==> src/rtl/sha256_pkg.sv <==
// Shared definitions for the SHA-256 block sequencer: state encoding and block geometry.
package sha256_pkg;

  typedef logic [2:0] state_t;

  localparam state_t ST_IDLE    = 3'd0;
  localparam state_t ST_COLLECT = 3'd1;
  localparam state_t ST_ROUNDS  = 3'd2;
  localparam state_t ST_FINAL   = 3'd3;
  localparam state_t ST_DIGEST  = 3'd4;
  localparam state_t ST_DONE    = 3'd5;

  localparam int BLOCK_BYTES  = 64;
  localparam int BLOCK_WORDS  = 16;
  localparam int NUM_ROUNDS   = 64;
  localparam int DIGEST_BYTES = 32;

endpackage

==> src/rtl/sha256_word_assembler.sv <==
// Packs a byte stream big-endian into 32-bit words and strobes each completed word
// into the core's W buffer one cycle after its fourth byte.
module sha256_word_assembler
  import sha256_pkg::*;
(
  input  logic        clk,
  input  logic        rst,
  input  logic        clr,
  input  logic        byte_en,
  input  logic [7:0]  in_byte,
  output logic        w_we,
  output logic [3:0]  w_idx,
  output logic [31:0] w_word,
  output logic        blk_done
);

  logic [5:0]  byte_cnt;
  logic [23:0] shreg;

  always_ff @(posedge clk or posedge rst) begin
    if (rst) begin
      byte_cnt <= '0;
      shreg    <= '0;
      w_we     <= 1'b0;
      w_idx    <= '0;
      w_word   <= '0;
      blk_done <= 1'b0;
    end else begin
      w_we     <= 1'b0;
      blk_done <= 1'b0;
      if (clr) begin
        byte_cnt <= '0;
        shreg    <= '0;
      end else if (byte_en) begin
        shreg    <= {shreg[15:0], in_byte};
        byte_cnt <= byte_cnt + 6'd1;
        // shreg holds the three earlier bytes, so the word completes on this byte
        if (byte_cnt[1:0] == 2'd3) begin
          w_we   <= 1'b1;
          w_idx  <= byte_cnt[5:2];
          w_word <= {shreg, in_byte};
        end
        if (byte_cnt == 6'(BLOCK_BYTES - 1))
          blk_done <= 1'b1;
      end
    end
  end

endmodule

==> src/rtl/sha256_block_sequencer.sv <==
// Collects a padded 64-byte block, sequences the SHA-256 core through 64 rounds and the
// final add, then streams the digest out. Optional collection timeout: SHA_SEQ_TIMEOUT_EN.
module sha256_block_sequencer
  import sha256_pkg::*;
#(
  parameter int TIMEOUT_CYCLES = 100000,
  parameter int TIMEOUT_W      = 17
) (
  input  logic        clk,
  input  logic        rst,
  input  logic [7:0]  in_byte,
  input  logic        in_valid,
  output logic        core_init,
  output logic        core_w_we,
  output logic [3:0]  core_w_idx,
  output logic [31:0] core_w_word,
  output logic        core_round_en,
  output logic [5:0]  core_round_idx,
  output logic        core_final_add,
  output logic [4:0]  core_digest_sel,
  input  logic [7:0]  core_digest_byte,
  output logic [7:0]  tx_byte,
  output logic        tx_valid,
  input  logic        tx_ready,
  output logic        busy,
  output logic        ovf_err
);

  if ((64'd1 << TIMEOUT_W) <= 64'(TIMEOUT_CYCLES)) begin : g_cfg_err
    $error("TIMEOUT_W is too narrow to count TIMEOUT_CYCLES");
  end

  state_t     state, state_nxt;
  logic       blk_done, byte_en, asm_clr, timeout_abort, tx_hs;
  logic [5:0] round_cnt;
  logic [4:0] sel_cnt;

  // The cycle the last word is written, the block is complete; late bytes are overflow.
  assign byte_en = in_valid && ((state == ST_IDLE) || (state == ST_COLLECT && !blk_done));
  assign asm_clr = (state == ST_DONE) || timeout_abort;
  assign tx_hs   = (state == ST_DIGEST) && tx_ready;

  sha256_word_assembler u_asm (
    .clk      (clk),
    .rst      (rst),
    .clr      (asm_clr),
    .byte_en  (byte_en),
    .in_byte  (in_byte),
    .w_we     (core_w_we),
    .w_idx    (core_w_idx),
    .w_word   (core_w_word),
    .blk_done (blk_done)
  );

`ifdef SHA_SEQ_TIMEOUT_EN
  logic [TIMEOUT_W-1:0] gap_cnt;

  always_ff @(posedge clk or posedge rst) begin
    if (rst)
      gap_cnt <= '0;
    else if (state != ST_COLLECT || in_valid)
      gap_cnt <= '0;
    else
      gap_cnt <= gap_cnt + 1'b1;
  end

  assign timeout_abort = (state == ST_COLLECT) && !blk_done && !in_valid &&
                         (gap_cnt == TIMEOUT_W'(TIMEOUT_CYCLES));
`else
  assign timeout_abort = 1'b0;
`endif

  always_ff @(posedge clk or posedge rst) begin
    if (rst) state <= ST_IDLE;
    else     state <= state_nxt;
  end

  always_comb begin
    state_nxt = state;
    case (state)
      ST_IDLE:    if (in_valid) state_nxt = ST_COLLECT;
      ST_COLLECT: begin
        if (blk_done)           state_nxt = ST_ROUNDS;
        else if (timeout_abort) state_nxt = ST_IDLE;
      end
      ST_ROUNDS:  if (round_cnt == 6'(NUM_ROUNDS - 1)) state_nxt = ST_FINAL;
      ST_FINAL:   state_nxt = ST_DIGEST;
      ST_DIGEST:  if (tx_hs && sel_cnt == 5'(DIGEST_BYTES - 1)) state_nxt = ST_DONE;
      ST_DONE:    state_nxt = ST_IDLE;
      default:    state_nxt = ST_IDLE;
    endcase
  end

  always_comb begin
    core_round_en  = (state == ST_ROUNDS);
    core_final_add = (state == ST_FINAL);
    tx_valid       = (state == ST_DIGEST);
    tx_byte        = (state == ST_DIGEST) ? core_digest_byte : 8'h00;
    busy           = (state != ST_IDLE);
  end

  assign core_round_idx  = round_cnt;
  assign core_digest_sel = sel_cnt;

  // Counters saturate at their last value and only clear in DONE.
  always_ff @(posedge clk or posedge rst) begin
    if (rst) begin
      round_cnt <= '0;
      sel_cnt   <= '0;
      core_init <= 1'b0;
      ovf_err   <= 1'b0;
    end else begin
      core_init <= (state == ST_IDLE) && in_valid;
      if (state == ST_DONE)
        round_cnt <= '0;
      else if (state == ST_ROUNDS && round_cnt != 6'(NUM_ROUNDS - 1))
        round_cnt <= round_cnt + 6'd1;
      if (state == ST_DONE)
        sel_cnt <= '0;
      else if (tx_hs && sel_cnt != 5'(DIGEST_BYTES - 1))
        sel_cnt <= sel_cnt + 5'd1;
      if (state == ST_IDLE && in_valid)
        ovf_err <= 1'b0;
      else if ((in_valid && !byte_en) || timeout_abort)
        ovf_err <= 1'b1;
    end
  end

endmodule

==> config.mk <==
export PLATFORM = ihp-sg13g2
export DESIGN_NAME = sha256_block_sequencer
export DESIGN_NICKNAME = d
export VERILOG_FILES = /design/src/rtl/sha256_pkg.sv /design/src/rtl/sha256_word_assembler.sv /design/src/rtl/sha256_block_sequencer.sv
export SDC_FILE = /design/constraint.sdc
export NUM_CORES = 1
export LEC_CHECK = 0
export ABC_CLOCK_PERIOD_IN_PS = 3400
export CORE_ASPECT_RATIO = 1.1
export CORE_MARGIN = 35
export CORE_UTILIZATION = 55
export CTS_CLUSTER_SIZE = 8
export DETAILED_ROUTE_END_ITERATION = 7
export DONT_BUFFER_PORTS = 1
export GPL_ROUTABILITY_DRIVEN = 0
export GPL_TIMING_DRIVEN = 0
export PLACE_DENSITY = 0.74
export SLEW_MARGIN = 20
export SYNTH_ARGS = -nofsm -noshare
export SYNTH_HDL_FRONTEND = slang
export SYNTH_HIERARCHICAL = 1
export SYNTH_SLANG_ARGS = --single-unit
==> constraint.sdc <==
create_clock -name clk -period 3.4 [get_ports clk]
set_input_delay 0 -clock clk [delete_from_list [all_inputs] [get_ports clk]]
set_output_delay 0 -clock clk [all_outputs]
set_load 0.01 [all_outputs]
==> impl_summary.md, run 1 <==
Run status
The flow ran to the end, but the final reports show violations. The final reports fail on max-fanout violations.

Worst setup path
In this run the worst setup path begins at state[1]. The instance count on the critical path is 13. The family of cells with the greatest summed delay on the critical path is buffers and inverters.

On the worst path, the slowest cell contributes a delay of 0.34 ns. The critical path goes through buf_16 -> buf_1 -> nor2_1 -> nand2_1 -> nor2b_1 -> buf_8 -> nand3_1 -> nor2_2 -> buf_8 -> buf_1 -> buf_16 -> buf_1 -> mux2_1. The register-to-register setup slack is ~1.0 ns. The endpoint identified for the worst register-to-register timing path is u_asm/w_word[14].

The worst endpoint data arrival time is 2.58 ns. The worst setup path is captured at a flip-flop. The startpoint identified for the worst register-to-register timing path is state[1]. The path type of the worst setup path is flip-flop to flip-flop.

In this run the worst setup path terminates at u_asm/w_word[14]. The number of buffers and inverters on the critical path is 7. Counting cells, the worst reg-to-reg path comes to 13. By instance count, the cell type seen most on the critical path is sg13g2_buf_1. The worst setup path is launched from a flip-flop. The critical path data required time is approximately 3.6 ns. For this design, the slowest cell found on the critical path is sg13g2_buf_1. Of all nets on the critical path, the largest fanout is 8.

Power
Across the VDD grid, the largest voltage drop is around 2.7 mV. For this design the ratio of total power to cell area is 383.3 mW/mm2. For this design the static power due to leakage is ~0.3 uW.

Yosys
The cell with the most instances after synthesis is sg13g2_dfrbpq_1. The number of nets in the synthesized netlist is 331. The synthesized netlist devotes 15.26% of its cell area to simple gates. Of the synthesized area, sequential elements account for approximately three fifths. The main combinational cell family by area after synthesis is simple AND/OR/NAND/NOR gates. The leading area contributor after synthesis is sg13g2_dfrbpq_1.

By count the netlist is led by 84 x sg13g2_dfrbpq_1, 38 x sg13g2_mux2_1, 32 x sg13g2_a21oi_1, 31 x sg13g2_nand2_1, 26 x sg13g2_nand2b_1. The cell area after technology mapping is 0.006657 mm2. For this run, the leading register cell type out of synthesis is sg13g2_dfrbpq_1. Yosys attributes the largest share of cell area to sg13g2_dfrbpq_1 62%, sg13g2_mux2_1 10%, sg13g2_a21oi_1 4.4%.

The synthesized flop and latch total is 84. The multiplexer share of the synthesized area is between 10 and 15%. The XOR/XNOR share of the synthesized area is 0.8722%.

The cell count after synthesis came out at around 310. The count of different cell masters after synthesis is 28. For this run, the number of Yosys warnings is 4. The mean instance size in the synthesized netlist is ~21 um2. The synthesized design devotes to its leading area cell type about three fifths of total area. Summing the areas of all compound-gate instances in the mapped netlist gives under 10% of the synthesized area.

Timing
Setup total negative slack on the finished layout was measured at 0 ns. Setup violations remaining at the end of the flow were counted as 0. The max-fanout violation count is 1. The maximum clock skew at final layout is between 0.01 and 0.015 ns. The worst setup slack after layout is about 1.0 ns. Hold timing on the final database bottoms out at a slack of approximately 0.083 ns. In the finished design, the share of the clock period the worst path needs comes to 69.65%. The final critical delay including setup and external delays is approximately 2.4 ns.

Based on the critical path, the design can be clocked at up to around 420 MHz. At the pin with the least slew margin, the transition time is a little over 0.4 ns. The number of pins with negative max-slew slack in the final report was 0.

The final-report hold violation count was 0. The worst pin sits at a relative slew slack of a little over four fifths. Setup repair after global routing left no endpoint under its margin.

Clock network
Clock-pin slew was measured on the worst setup and hold paths at about 0.03 ns. The TritonCTS clock tree is done. Counting every sink on the clock net gives 84. In this run the post-CTS setup repair buffer count came out at 0. TritonCTS created 17 clock buffers.

Counting along the longest clock path gives a buffer depth of 2. Clock latency on the worst-skew pair, taken at its later pin, is roughly 0.34 ns. The clock tree synthesis step divided the H-tree into 4 levels.

CTS placed an instance of sg13g2_buf_4 at the clock tree root.

Finish
The area taken by multi-input logic gates is 0.002156 mm2. The final design instance area without fill is 0.007504 mm2. For this run, the number of standard cells in the final layout without fillers is 380. The layout has 542 filler cells.

The number of antenna repair diodes is 0. The sequential cell area is around 0.0041 mm2. Compared with the post-synthesis result, the final layout area differs by 12.73%.

The post-layout net count is 390. In the final layout, the share of cells above drive strength 1 is 7.368%.

Floorplan
The die covers between 0.03 and 0.04 mm2. The die is 185.4 um tall. The number of tap cells added at floorplan is 0. The I/O pin count is a little over 80. The standard-cell row count is 29.

The total area inside the core boundary comes to about 0.011 mm2. The initial cell density of the core is 58.04%. The floorplan step set the die width to about 170 um.

GRT
The number of antenna violations at the first check in global routing is 0. The pin count of the biggest net entering global routing is 17. After global routing the overflow that remains totals 0. The overall track demand over capacity in global routing is roughly 5.3%.

The number of global-route vias before repair is between 2000 and 2500. The first-pass GRT wire length is 18780 um.

Detailed routing
Dividing the detail-routed wire length by the instance count gives between 30 and 40 um. The detailed-route via count is about 2400. After detailed routing, the total wire length is 12880 um. The count of TritonRoute iterations in the first routing pass is 4.

The Metal2 wire length is 7014 um. For this run, design rule violations remaining after detail routing come to 0. After detailed routing, the number of vias per cell comes to roughly 6.3. The iteration-0 DRC count of the detailed router is 100. The Metal4 wire length is about 190 um.

In the detailed route, the total length drawn on Metal3 is between 5000 and 6000 um. The detail route stage leaves a number of antenna-violating nets equal to 0.

Placement
The number of instances in the placed design is 340. The quantity of I/O buffers inserted on ports is 0. The HPWL after detailed placement is 10050 um. The placed instances occupy a cell area of 0.006868 mm2. Timing analysis after detailed placement gives a worst setup slack of around 1.0 ns.

Flow run
The max-capacitance violation count is 0.

Hold path
The path category of the worst min-delay check is primary input to primary output.
[final cells by class]
class                           count  share of cell area, %
Sequential cell                    84                  54.84
Multi-Input combinational cell    199                  28.72
Clock buffer                       17                  5.222
Timing Repair Buffer               40                  5.198
Buffer                             18                  4.425
Clock inverter                     12                 0.8704
Inverter                           10                 0.7253
[sequential cells by signal (all words and copies together) (netlist names)]
register and count:
core_digest_sel 5, core_init 1, core_round_idx 6, ovf_err 1, state 3, u_asm/blk_done 1, u_asm/byte_cnt 6, u_asm/shreg 24
u_asm/w_idx 4, u_asm/w_we 1, u_asm/w_word 32
[power breakdown]
group          switching [uW]  internal [uW]  total, uW
combinational             122            237        359
sequential                188           1710       1900
clock                     251            365        616
total                     561           2320       2880
[placed cells by master, fill, tap and decap left out, drive strengths merged]
cell type    count
and3             2
dfrbpq          84
and4             3
inv             22
nand3            3
nand2           32
xnor2            1
or3              1
o21ai            2
nor3             5
xor2             3
nand4            4
mux2            38
nand2b          26
nor2            21
and2            12
nor2b            6
buf             64
a21oi           32
nor4             1
dlygate4sd3     11
a22oi            1
or2              1
a221oi           5
[metal layers]
metal,vias to the layer above,share of wire (%),track usage (%)
Metal1,1256,-,-
Metal2,1110,54,13.17
Metal3,38,44,8.665
Metal4,0,1.5,0.01361
Metal5,-,0,0
[through the flow]
stage / utilization, % / total power [uW]
floorplan: - / 2147
global placement: 58.04 / 2263
detailed placement: 59.87 / 2289
CTS: 65.42 / 2915
global route: 65.42 / 3002
finish: 65.42 / 2877
[cell families after synthesis]
| logic type | after synthesis |
|---|---|
| and+or+nand+nor | 117 |
| muxes | 38 |
| xor gates and xnor gates | 4 |
| AOI/OAI and AO/OA | 40 |
| DFF | 84 |
| buffers and inverters | 28 |
[repair_timing]
| action | in CTS | in global routing |
|---|---|---|
| hold buffers | 11 | 0 |
| gates resized for setup | 0 | 0 |
| endpoints found under the hold margin | 26 | 0 |
[worst min path at each step]
stage          slack [ns]  cells after the start                 from         end
4_1_cts              0.09                      1  core_digest_byte[3]  tx_byte[3]
5_1_grt              0.09                      1  core_digest_byte[3]  tx_byte[3]
2_1_floorplan        0.07                      1  core_digest_byte[0]  tx_byte[0]
3_3_place_gp         0.09                      1  core_digest_byte[1]  tx_byte[1]
3_5_place_dp         0.09                      1  core_digest_byte[3]  tx_byte[3]
6_report             0.08                      1  core_digest_byte[2]  tx_byte[2]
Note: power is estimated with default switching activity, not from simulation.
==> run 2: changes to the inputs <==
- ABC_CLOCK_PERIOD_IN_PS: 3400 -> 2500
- clock period: 3.4 -> 2.5 ns (I/O delays scaled with it)
==> run 2 against run 1 <==
The run still ends with max-fanout violations unresolved. Clock skew is 0.00052 ns lower. Cell area about the same. Sequential cell count stayed put. Critical endpoint unchanged. Worst hold slack gained 0.0014 ns.
==> impl_summary.md, run 2 (synthesis gave the netlist of run 1 again) <==
Floorplan
The vertical die dimension is 185.4 um (unchanged). The placeable core area was 0.01147 mm2 (unchanged). The standard-cell row count is 29 (unchanged). The number of tap cells added at floorplan is 0 (unchanged). The overall die area is 0.03242 mm2 (unchanged). The die width is 174.9 um (unchanged). The I/O pin count is 82 (unchanged). The initial cell density of the core came to 58.04% (unchanged).

Finish
The number of antenna repair diodes is 0 (unchanged). The layout-stage area growth over the synthesis result is 12.76% (was 12.73%). The layout cell share with drive strength beyond 1 is 7.632% (was 7.368%). The final core area utilization is 65.44% (was 65.42%). The post-layout net count was 390 (unchanged).

Biggest regs: u_asm/w_word (32), u_asm/shreg (24) (unchanged). The top register by number of flip-flops is u_asm/w_word (unchanged). The count of placed standard cells in the final layout, fillers left out came to 380 (unchanged). The most frequent standard cell in the layout excluding fill and tap cells is sg13g2_dfrbpq_1 (unchanged).

The final design instance area without fill came to 0.007506 mm2 (was 0.007504 mm2). The number of flip-flops in the largest register is 32 (unchanged). Most frequent cells in the layout: 84 x sg13g2_dfrbpq_1, 39 x sg13g2_buf_1, 38 x sg13g2_mux2_1 (was 84 x sg13g2_dfrbpq_1, 40 x sg13g2_buf_1, 38 x sg13g2_mux2_1).

GRT
The first-pass GRT wire length is 18780 um (unchanged). The overall track demand over capacity in global routing is 5.339% (unchanged). The overall overflow remaining after global route is 0 (unchanged). The number of antenna violations at the first check in global routing came to 0 (unchanged). The number of global-route vias before repair is 2474 (unchanged). The pin count of the biggest net entering global routing is 17 (unchanged).

Timing
The max-slew headroom at the worst pin is 89.20% (was 83.42%). The maximum clock rate is 455.7 MHz (was 422.3 MHz). RSZ-0062 raised after global routing: no (unchanged). The final critical delay including setup and external delays is 2.194 ns (was 2.368 ns). The maximum clock skew at final layout is 0.01061 ns (was 0.01113 ns). The number of endpoints failing setup at the final stage is 0 (unchanged). The final-report hold violation count is 0 (unchanged). The number of pins with negative max-slew slack in the final report came to 0 (unchanged). The period utilization is 87.78% (was 69.65%). The max-fanout violation count is 1 (unchanged). The setup TNS is 0 ns (unchanged). The transition time at the pin with the least slew margin came to 0.2708 ns (was 0.4156 ns).

Detailed routing
The wire length reported by the detailed router is 12900 um (was 12880 um). The Metal3 wire length is 5663 um (was 5675 um). The Metal4 wire length is 162 um (was 192 um). The count of TritonRoute iterations in the first routing pass is 4 (unchanged). The number of antenna-violating nets in the routed design was 0 (unchanged). The detailed-route via count is 2411 (was 2404). The residual DRC count is 0 (unchanged). The highest routing layer actually used is Metal5 (was Metal4). The detailed-route vias per instance is 6.345 (was 6.326). The iteration-0 DRC count of the detailed router is 94 (was 100). The Metal2 wire length is 7064 um (was 7014 um). The wire length per cell is 33.94 um (was 33.90 um).

Clock network
The clock sink count was 84 (unchanged). The clock slew seen by the registers of the worst setup and hold paths is 0.03 ns (about the same). The root cell of the clock tree is sg13g2_buf_4 (unchanged). The latest clock arrival within the worst-skew pair is 0.34 ns (about the same). The TritonCTS clock tree was done (unchanged). The clock buffer count from CTS is 17 (unchanged).

The maximum level of the CTS H-tree is 4 (unchanged). The buffer depth of the longest clock path is 2 (unchanged).

Placement
The number of instances in the placed design was 340 (unchanged). The HPWL after detailed placement is 10050 um (unchanged). The quantity of I/O buffers inserted on ports was 0 (unchanged). The placed cell area is 0.006868 mm2 (unchanged).

Worst setup path
The launching point of the worst reg2reg path is state[1] (unchanged). The worst endpoint data arrival time came to 2.40 ns (was 2.58 ns). The source of the critical timing path was state[1] (unchanged). The capturing element type of the critical path is a flip-flop (unchanged). The critical path data required time is 2.71 ns (was 3.61 ns).

The slowest stage cell on the critical path is sg13g2_buf_1 (unchanged). Ordered cell list for the critical path: buf_16 -> buf_1 -> nor2_1 -> nand2_1 -> nor2b_1 -> buf_8 -> nand3_1 -> nor2_2 -> buf_8 -> buf_2 -> buf_16 -> buf_1 -> mux2_1 (was buf_16 -> buf_1 -> nor2_1 -> nand2_1 -> nor2b_1 -> buf_8 -> nand3_1 -> nor2_2 -> buf_8 -> buf_1 -> buf_16 -> buf_1 -> mux2_1). The largest stage delay on the critical path came to 0.22 ns (was 0.34 ns).

The type of element launching the critical path was a flip-flop (unchanged). The path type of the worst setup path is flip-flop to flip-flop (unchanged). The maximum fanout encountered on the critical timing path is 8 (unchanged).

Power
The share of total power consumed by net switching is 19.48% (was 19.50%). The combinational share of power is 12.4% (was 12.5%). The static leakage is 0.2989 uW (was 0.2988 uW). The net switching power is 761.2 uW (was 560.9 uW). The power density over the cells is 520.7 mW/mm2 (was 383.3 mW/mm2). The total power draw is 3908 uW (was 2877 uW). The total internal power is 3147 uW (was 2315 uW).

The clock network power share is 21.4% (about the same). The portion of total power attributed to sequential cells is 66.1% (about the same). The maximum ir drop on the vdd rail was 3.643 mV (was 2.679 mV).

Hold path
The path category of the worst min-delay check is primary input to primary output (unchanged). The origin of the worst min-delay path is core_digest_byte[2] (unchanged).

Flow run
The max-capacitance violation count is 0 (unchanged).

Run status
Result of the run: complete, but fails checks (unchanged). Violations in the final reports: max-fanout violations (unchanged).
[run 2: changes by cell type in the layout (fill, tap and decap cells not counted)]
cell	previous run	this run
sg13g2_buf_1	40	39
sg13g2_buf_2	0	1
[run 2: repair_timing]
| item | CTS | global route |
|---|---|---|
| endpoints found under the hold margin | 26 | 0 |
| setup buffers | 0 | 0 |
| hold buffers | 11 | 0 |
| resized for setup | 0 | 1 |
| endpoints found under the setup margin | 0 | 20 |
[run 2: final cells by class]
class	instances	area, um2
Buffer	18	332.0
Fill cell	542	3964
Sequential cell	84	4115
Inverter	10	54.43
Timing Repair Buffer	40	391.9
Multi-Input combinational cell	199	2156
Clock inverter	12	65.32
Clock buffer	17	391.9
[run 2: routing by layer]
layer   GRT usage (%)  vias to the layer above
Metal1              -                     1255
Metal2          13.17                     1111
Metal3          8.665                       41
Metal4        0.01361                        4
Metal5              0                        -
[run 2: per-stage QoR]
stage | hold slack, ns | setup slack [ns]
after floorplan | 0.07071 | 1.104
after global placement | 0.09017 | 0.7228
after detailed placement | 0.08925 | 0.1026
after CTS | 0.08925 | 0.09176
after global routing | 0.09191 | 0.1295
final | 0.08476 | 0.3055
[run 2: path summary, 6_finish.rpt]
check / end / slack, ns / depth (start not counted)
worst min register to register: u_asm/shreg[23] / 0.30 / 2
max in group asynchronous: u_asm/w_word[4] / 1.57 / 5
min in group asynchronous: state[1] / 0.22 / 2
worst min-delay path: tx_byte[2] / 0.08 / 1
worst max register to register: u_asm/w_word[14] / 0.31 / 13
worst max-delay path: u_asm/w_word[14] / 0.31 / 13
[run 2: power by group through the flow]
stage	Combinational [uW]	Clock, uW	Sequential (uW)
3_3_place_gp	443	0	2630
4_1_cts	494	853	2620
3_5_place_dp	483	0	2630
5_1_grt	530	906	2640
6_report	486	837	2590
2_1_floorplan	406	0	2510
[run 2: critical path, delay by kind of cell, from the launching register on]
family / cells / cell delay, ns
buffers and inverters: 7 / 0.99
DFF: 1 / 0.20
muxes: 1 / 0.22
and+or+nand+nor: 5 / 0.66
==> run 3: changes to the inputs <==
- CTS_BUF_LIST: default -> sg13g2_buf_4 sg13g2_buf_8
- CTS_CLUSTER_SIZE: 8 -> default
- PLACE_DENSITY: 0.74 -> 0.82
==> run 3 against run 2 <==
The run still ends with max-fanout violations unresolved. Wire length is 3.2% higher. Register-to-register slack worse by 0.02 ns. Non-clock buffer count grew 1. Critical endpoint is now u_asm/w_word[16].
==> impl_summary.md, run 3 (synthesis gave the netlist of run 1 again) <==
Finish
The final core area utilization was 65.50% (was 65.44%). The top register by number of flip-flops is u_asm/w_word (unchanged). The layout-stage area growth over the synthesis result is 12.86% (was 12.76%).

The most frequent standard cell in the layout excluding fill and tap cells is sg13g2_dfrbpq_1 (unchanged). The post-layout net count is 391 (was 390). The layout cell share with drive strength beyond 1 came to 7.612% (was 7.632%). The area taken by multi-input logic gates is 0.002156 mm2 (unchanged). Biggest regs: u_asm/w_word (32), u_asm/shreg (24) (unchanged).

The fill cell total of the finished layout is 515 (was 542). The sequential cell area is 0.004115 mm2 (unchanged). The number of flip-flops in the largest register is 32 (unchanged). Most frequent cells in the layout: 84 x sg13g2_dfrbpq_1, 40 x sg13g2_buf_1, 38 x sg13g2_mux2_1 (was 84 x sg13g2_dfrbpq_1, 39 x sg13g2_buf_1, 38 x sg13g2_mux2_1). The final design instance area without fill came to 0.007513 mm2 (was 0.007506 mm2). The number of antenna repair diodes is 0 (unchanged).

Timing
The max-fanout violation count is 1 (unchanged). RSZ-0062 raised after global routing: no (unchanged). The final critical delay including setup and external delays is 2.211 ns (was 2.194 ns). The number of endpoints failing setup at the final stage was 0 (unchanged). The period utilization came to 88.43% (was 87.78%). The maximum clock skew at final layout came to 0.005034 ns (was 0.01061 ns).

The maximum clock rate is 452.3 MHz (was 455.7 MHz). The number of pins with negative max-slew slack in the final report is 0 (unchanged). The final-report hold violation count is 0 (unchanged).

The max-slew headroom at the worst pin was 88.95% (was 89.20%). The transition time at the pin with the least slew margin is 0.2771 ns (was 0.2708 ns). The setup TNS came to 0 ns (unchanged).

The worst hold slack across all endpoints is 0.08757 ns (was 0.08476 ns).

Detailed routing
The count of TritonRoute iterations in the first routing pass came to 4 (unchanged). The wire length reported by the detailed router came to 13300 um (was 12900 um). The wire length per cell was 34.92 um (was 33.94 um). The number of antenna-violating nets in the routed design is 0 (unchanged). The detailed-route vias per instance was 6.567 (was 6.345). The residual DRC count is 0 (unchanged). The iteration-0 DRC count of the detailed router came to 162 (was 94). The detailed-route via count is 2502 (was 2411).

Floorplan
The placeable core area was 0.01147 mm2 (unchanged). The vertical die dimension is 185.4 um (unchanged). The I/O pin count is 82 (unchanged). The standard-cell row count was 29 (unchanged). The overall die area is 0.03242 mm2 (unchanged). The number of tap cells added at floorplan is 0 (unchanged). The die width is 174.9 um (unchanged). The initial cell density of the core is 58.04% (unchanged).

Clock network
The latest clock arrival within the worst-skew pair is 0.34 ns (about the same). The clock slew seen by the registers of the worst setup and hold paths came to 0.03 ns (about the same). The clock buffer count from CTS is 17 (unchanged). The root cell of the clock tree is sg13g2_buf_4 (unchanged). The buffer depth of the longest clock path was 2 (unchanged).

The clock sink count is 84 (unchanged). The maximum level of the CTS H-tree is 4 (unchanged). The TritonCTS clock tree is done (unchanged).

Worst setup path
The register-to-register setup slack is 0.29 ns (was 0.31 ns). The count of cells along the worst register-to-register path was 13 (unchanged). The critical path data required time is 2.72 ns (was 2.71 ns).

The type of element launching the critical path is a flip-flop (unchanged). The path type of the worst setup path is flip-flop to flip-flop (unchanged). The maximum fanout encountered on the critical timing path was 8 (unchanged). The worst endpoint data arrival time is 2.43 ns (was 2.40 ns). The launching point of the worst reg2reg path is state[1] (unchanged). The end of the worst register-to-register path is u_asm/w_word[16] (was u_asm/w_word[14]). The capturing element type of the critical path is a flip-flop (unchanged).

Placement
The placed cell area is 0.006875 mm2 (was 0.006868 mm2). The quantity of I/O buffers inserted on ports is 0 (unchanged). The HPWL after detailed placement is 10380 um (was 10050 um).

Hold path
The endpoint with the worst hold slack is tx_byte[7] (was tx_byte[2]). The origin of the worst min-delay path is core_digest_byte[7] (was core_digest_byte[2]). The path category of the worst min-delay check is primary input to primary output (unchanged). The cell depth of the worst min-delay path was 1 (unchanged).

Run status
Violations in the final reports: max-fanout violations (unchanged). Result of the run: complete, but fails checks (unchanged).

Power
The total power draw is 3925 uW (was 3908 uW). The maximum ir drop on the vdd rail is 5.499 mV (was 3.643 mV). The static leakage was 0.3054 uW (was 0.2989 uW). The power density over the cells is 522.4 mW/mm2 (was 520.7 mW/mm2).

GRT
The pin count of the biggest net entering global routing is 17 (unchanged). The overall overflow remaining after global route came to 0 (unchanged). The number of antenna violations at the first check in global routing is 0 (unchanged). The number of global-route vias before repair is 2612 (was 2474). The overall track demand over capacity in global routing is 5.661% (was 5.339%).

The first-pass GRT wire length is 19920 um (was 18780 um).

Flow run
The max-capacitance violation count is 0 (unchanged).
[run 3: changes by cell type in the layout (fill, tap and decap cells not counted), sizes merged]
cell  before  now
buf       64   65
[run 3: where the power goes]
group | switching [uW] | internal, uW
Combinational | 181 | 320
Sequential | 257 | 2330
Clock | 340 | 497
[run 3: worst max-delay path by stage]
stage | from | endpoint | cells after the start
2_1_floorplan | rst | u_asm/blk_done | 1
3_3_place_gp | rst | u_asm/w_word[10] | 1
3_5_place_dp | state[1] | u_asm/w_word[16] | 13
4_1_cts | state[1] | u_asm/w_word[16] | 13
5_1_grt | state[1] | u_asm/w_word[16] | 13
6_report | state[1] | u_asm/w_word[16] | 13
[run 3: final cells by class]
class                      count  share of cell area [%]
timing repair buffer          41                   5.313
clock inverter                12                  0.8694
sequential                    84                   54.77
inverter                      10                  0.7245
multi-input combinational    199                   28.69
clock buffer                  17                   5.216
buffer                        18                   4.419
[run 3: critical path, stage by stage, from the launching register on]
cell             delay [ns]
sg13g2_dfrbpq_1        0.20
sg13g2_buf_16          0.09
sg13g2_buf_1           0.13
sg13g2_nor2_1          0.14
sg13g2_nand2_1         0.10
sg13g2_nor2b_1         0.11
sg13g2_buf_8           0.11
sg13g2_nand3_1         0.21
sg13g2_nor2_2          0.11
sg13g2_buf_8           0.10
sg13g2_buf_2           0.21
sg13g2_buf_16          0.13
sg13g2_buf_1           0.22
sg13g2_mux2_1          0.22
[run 3: per-layer routing]
layer	track usage, %	wire (um)
Metal5	0	0
Metal4	0.1497	429
Metal3	8.718	5730
Metal2	14.44	7144
[run 3: metrics by stage]
stage	cells	worst slack [ns]
after global placement	311	0.7556
after global routing	381	0.1083
after detailed placement	341	0.1098
after CTS	381	0.07915
after floorplan	311	1.104
final	381	0.2891
[run 3: what timing repair did]
item / 4_1_cts / 5_1_grt
endpoints found under the setup margin: 0 / 23
resized for setup: 0 / 1
setup buffers: 0 / 0
hold buffers: 11 / 0
hold endpoints to repair: 28 / 0
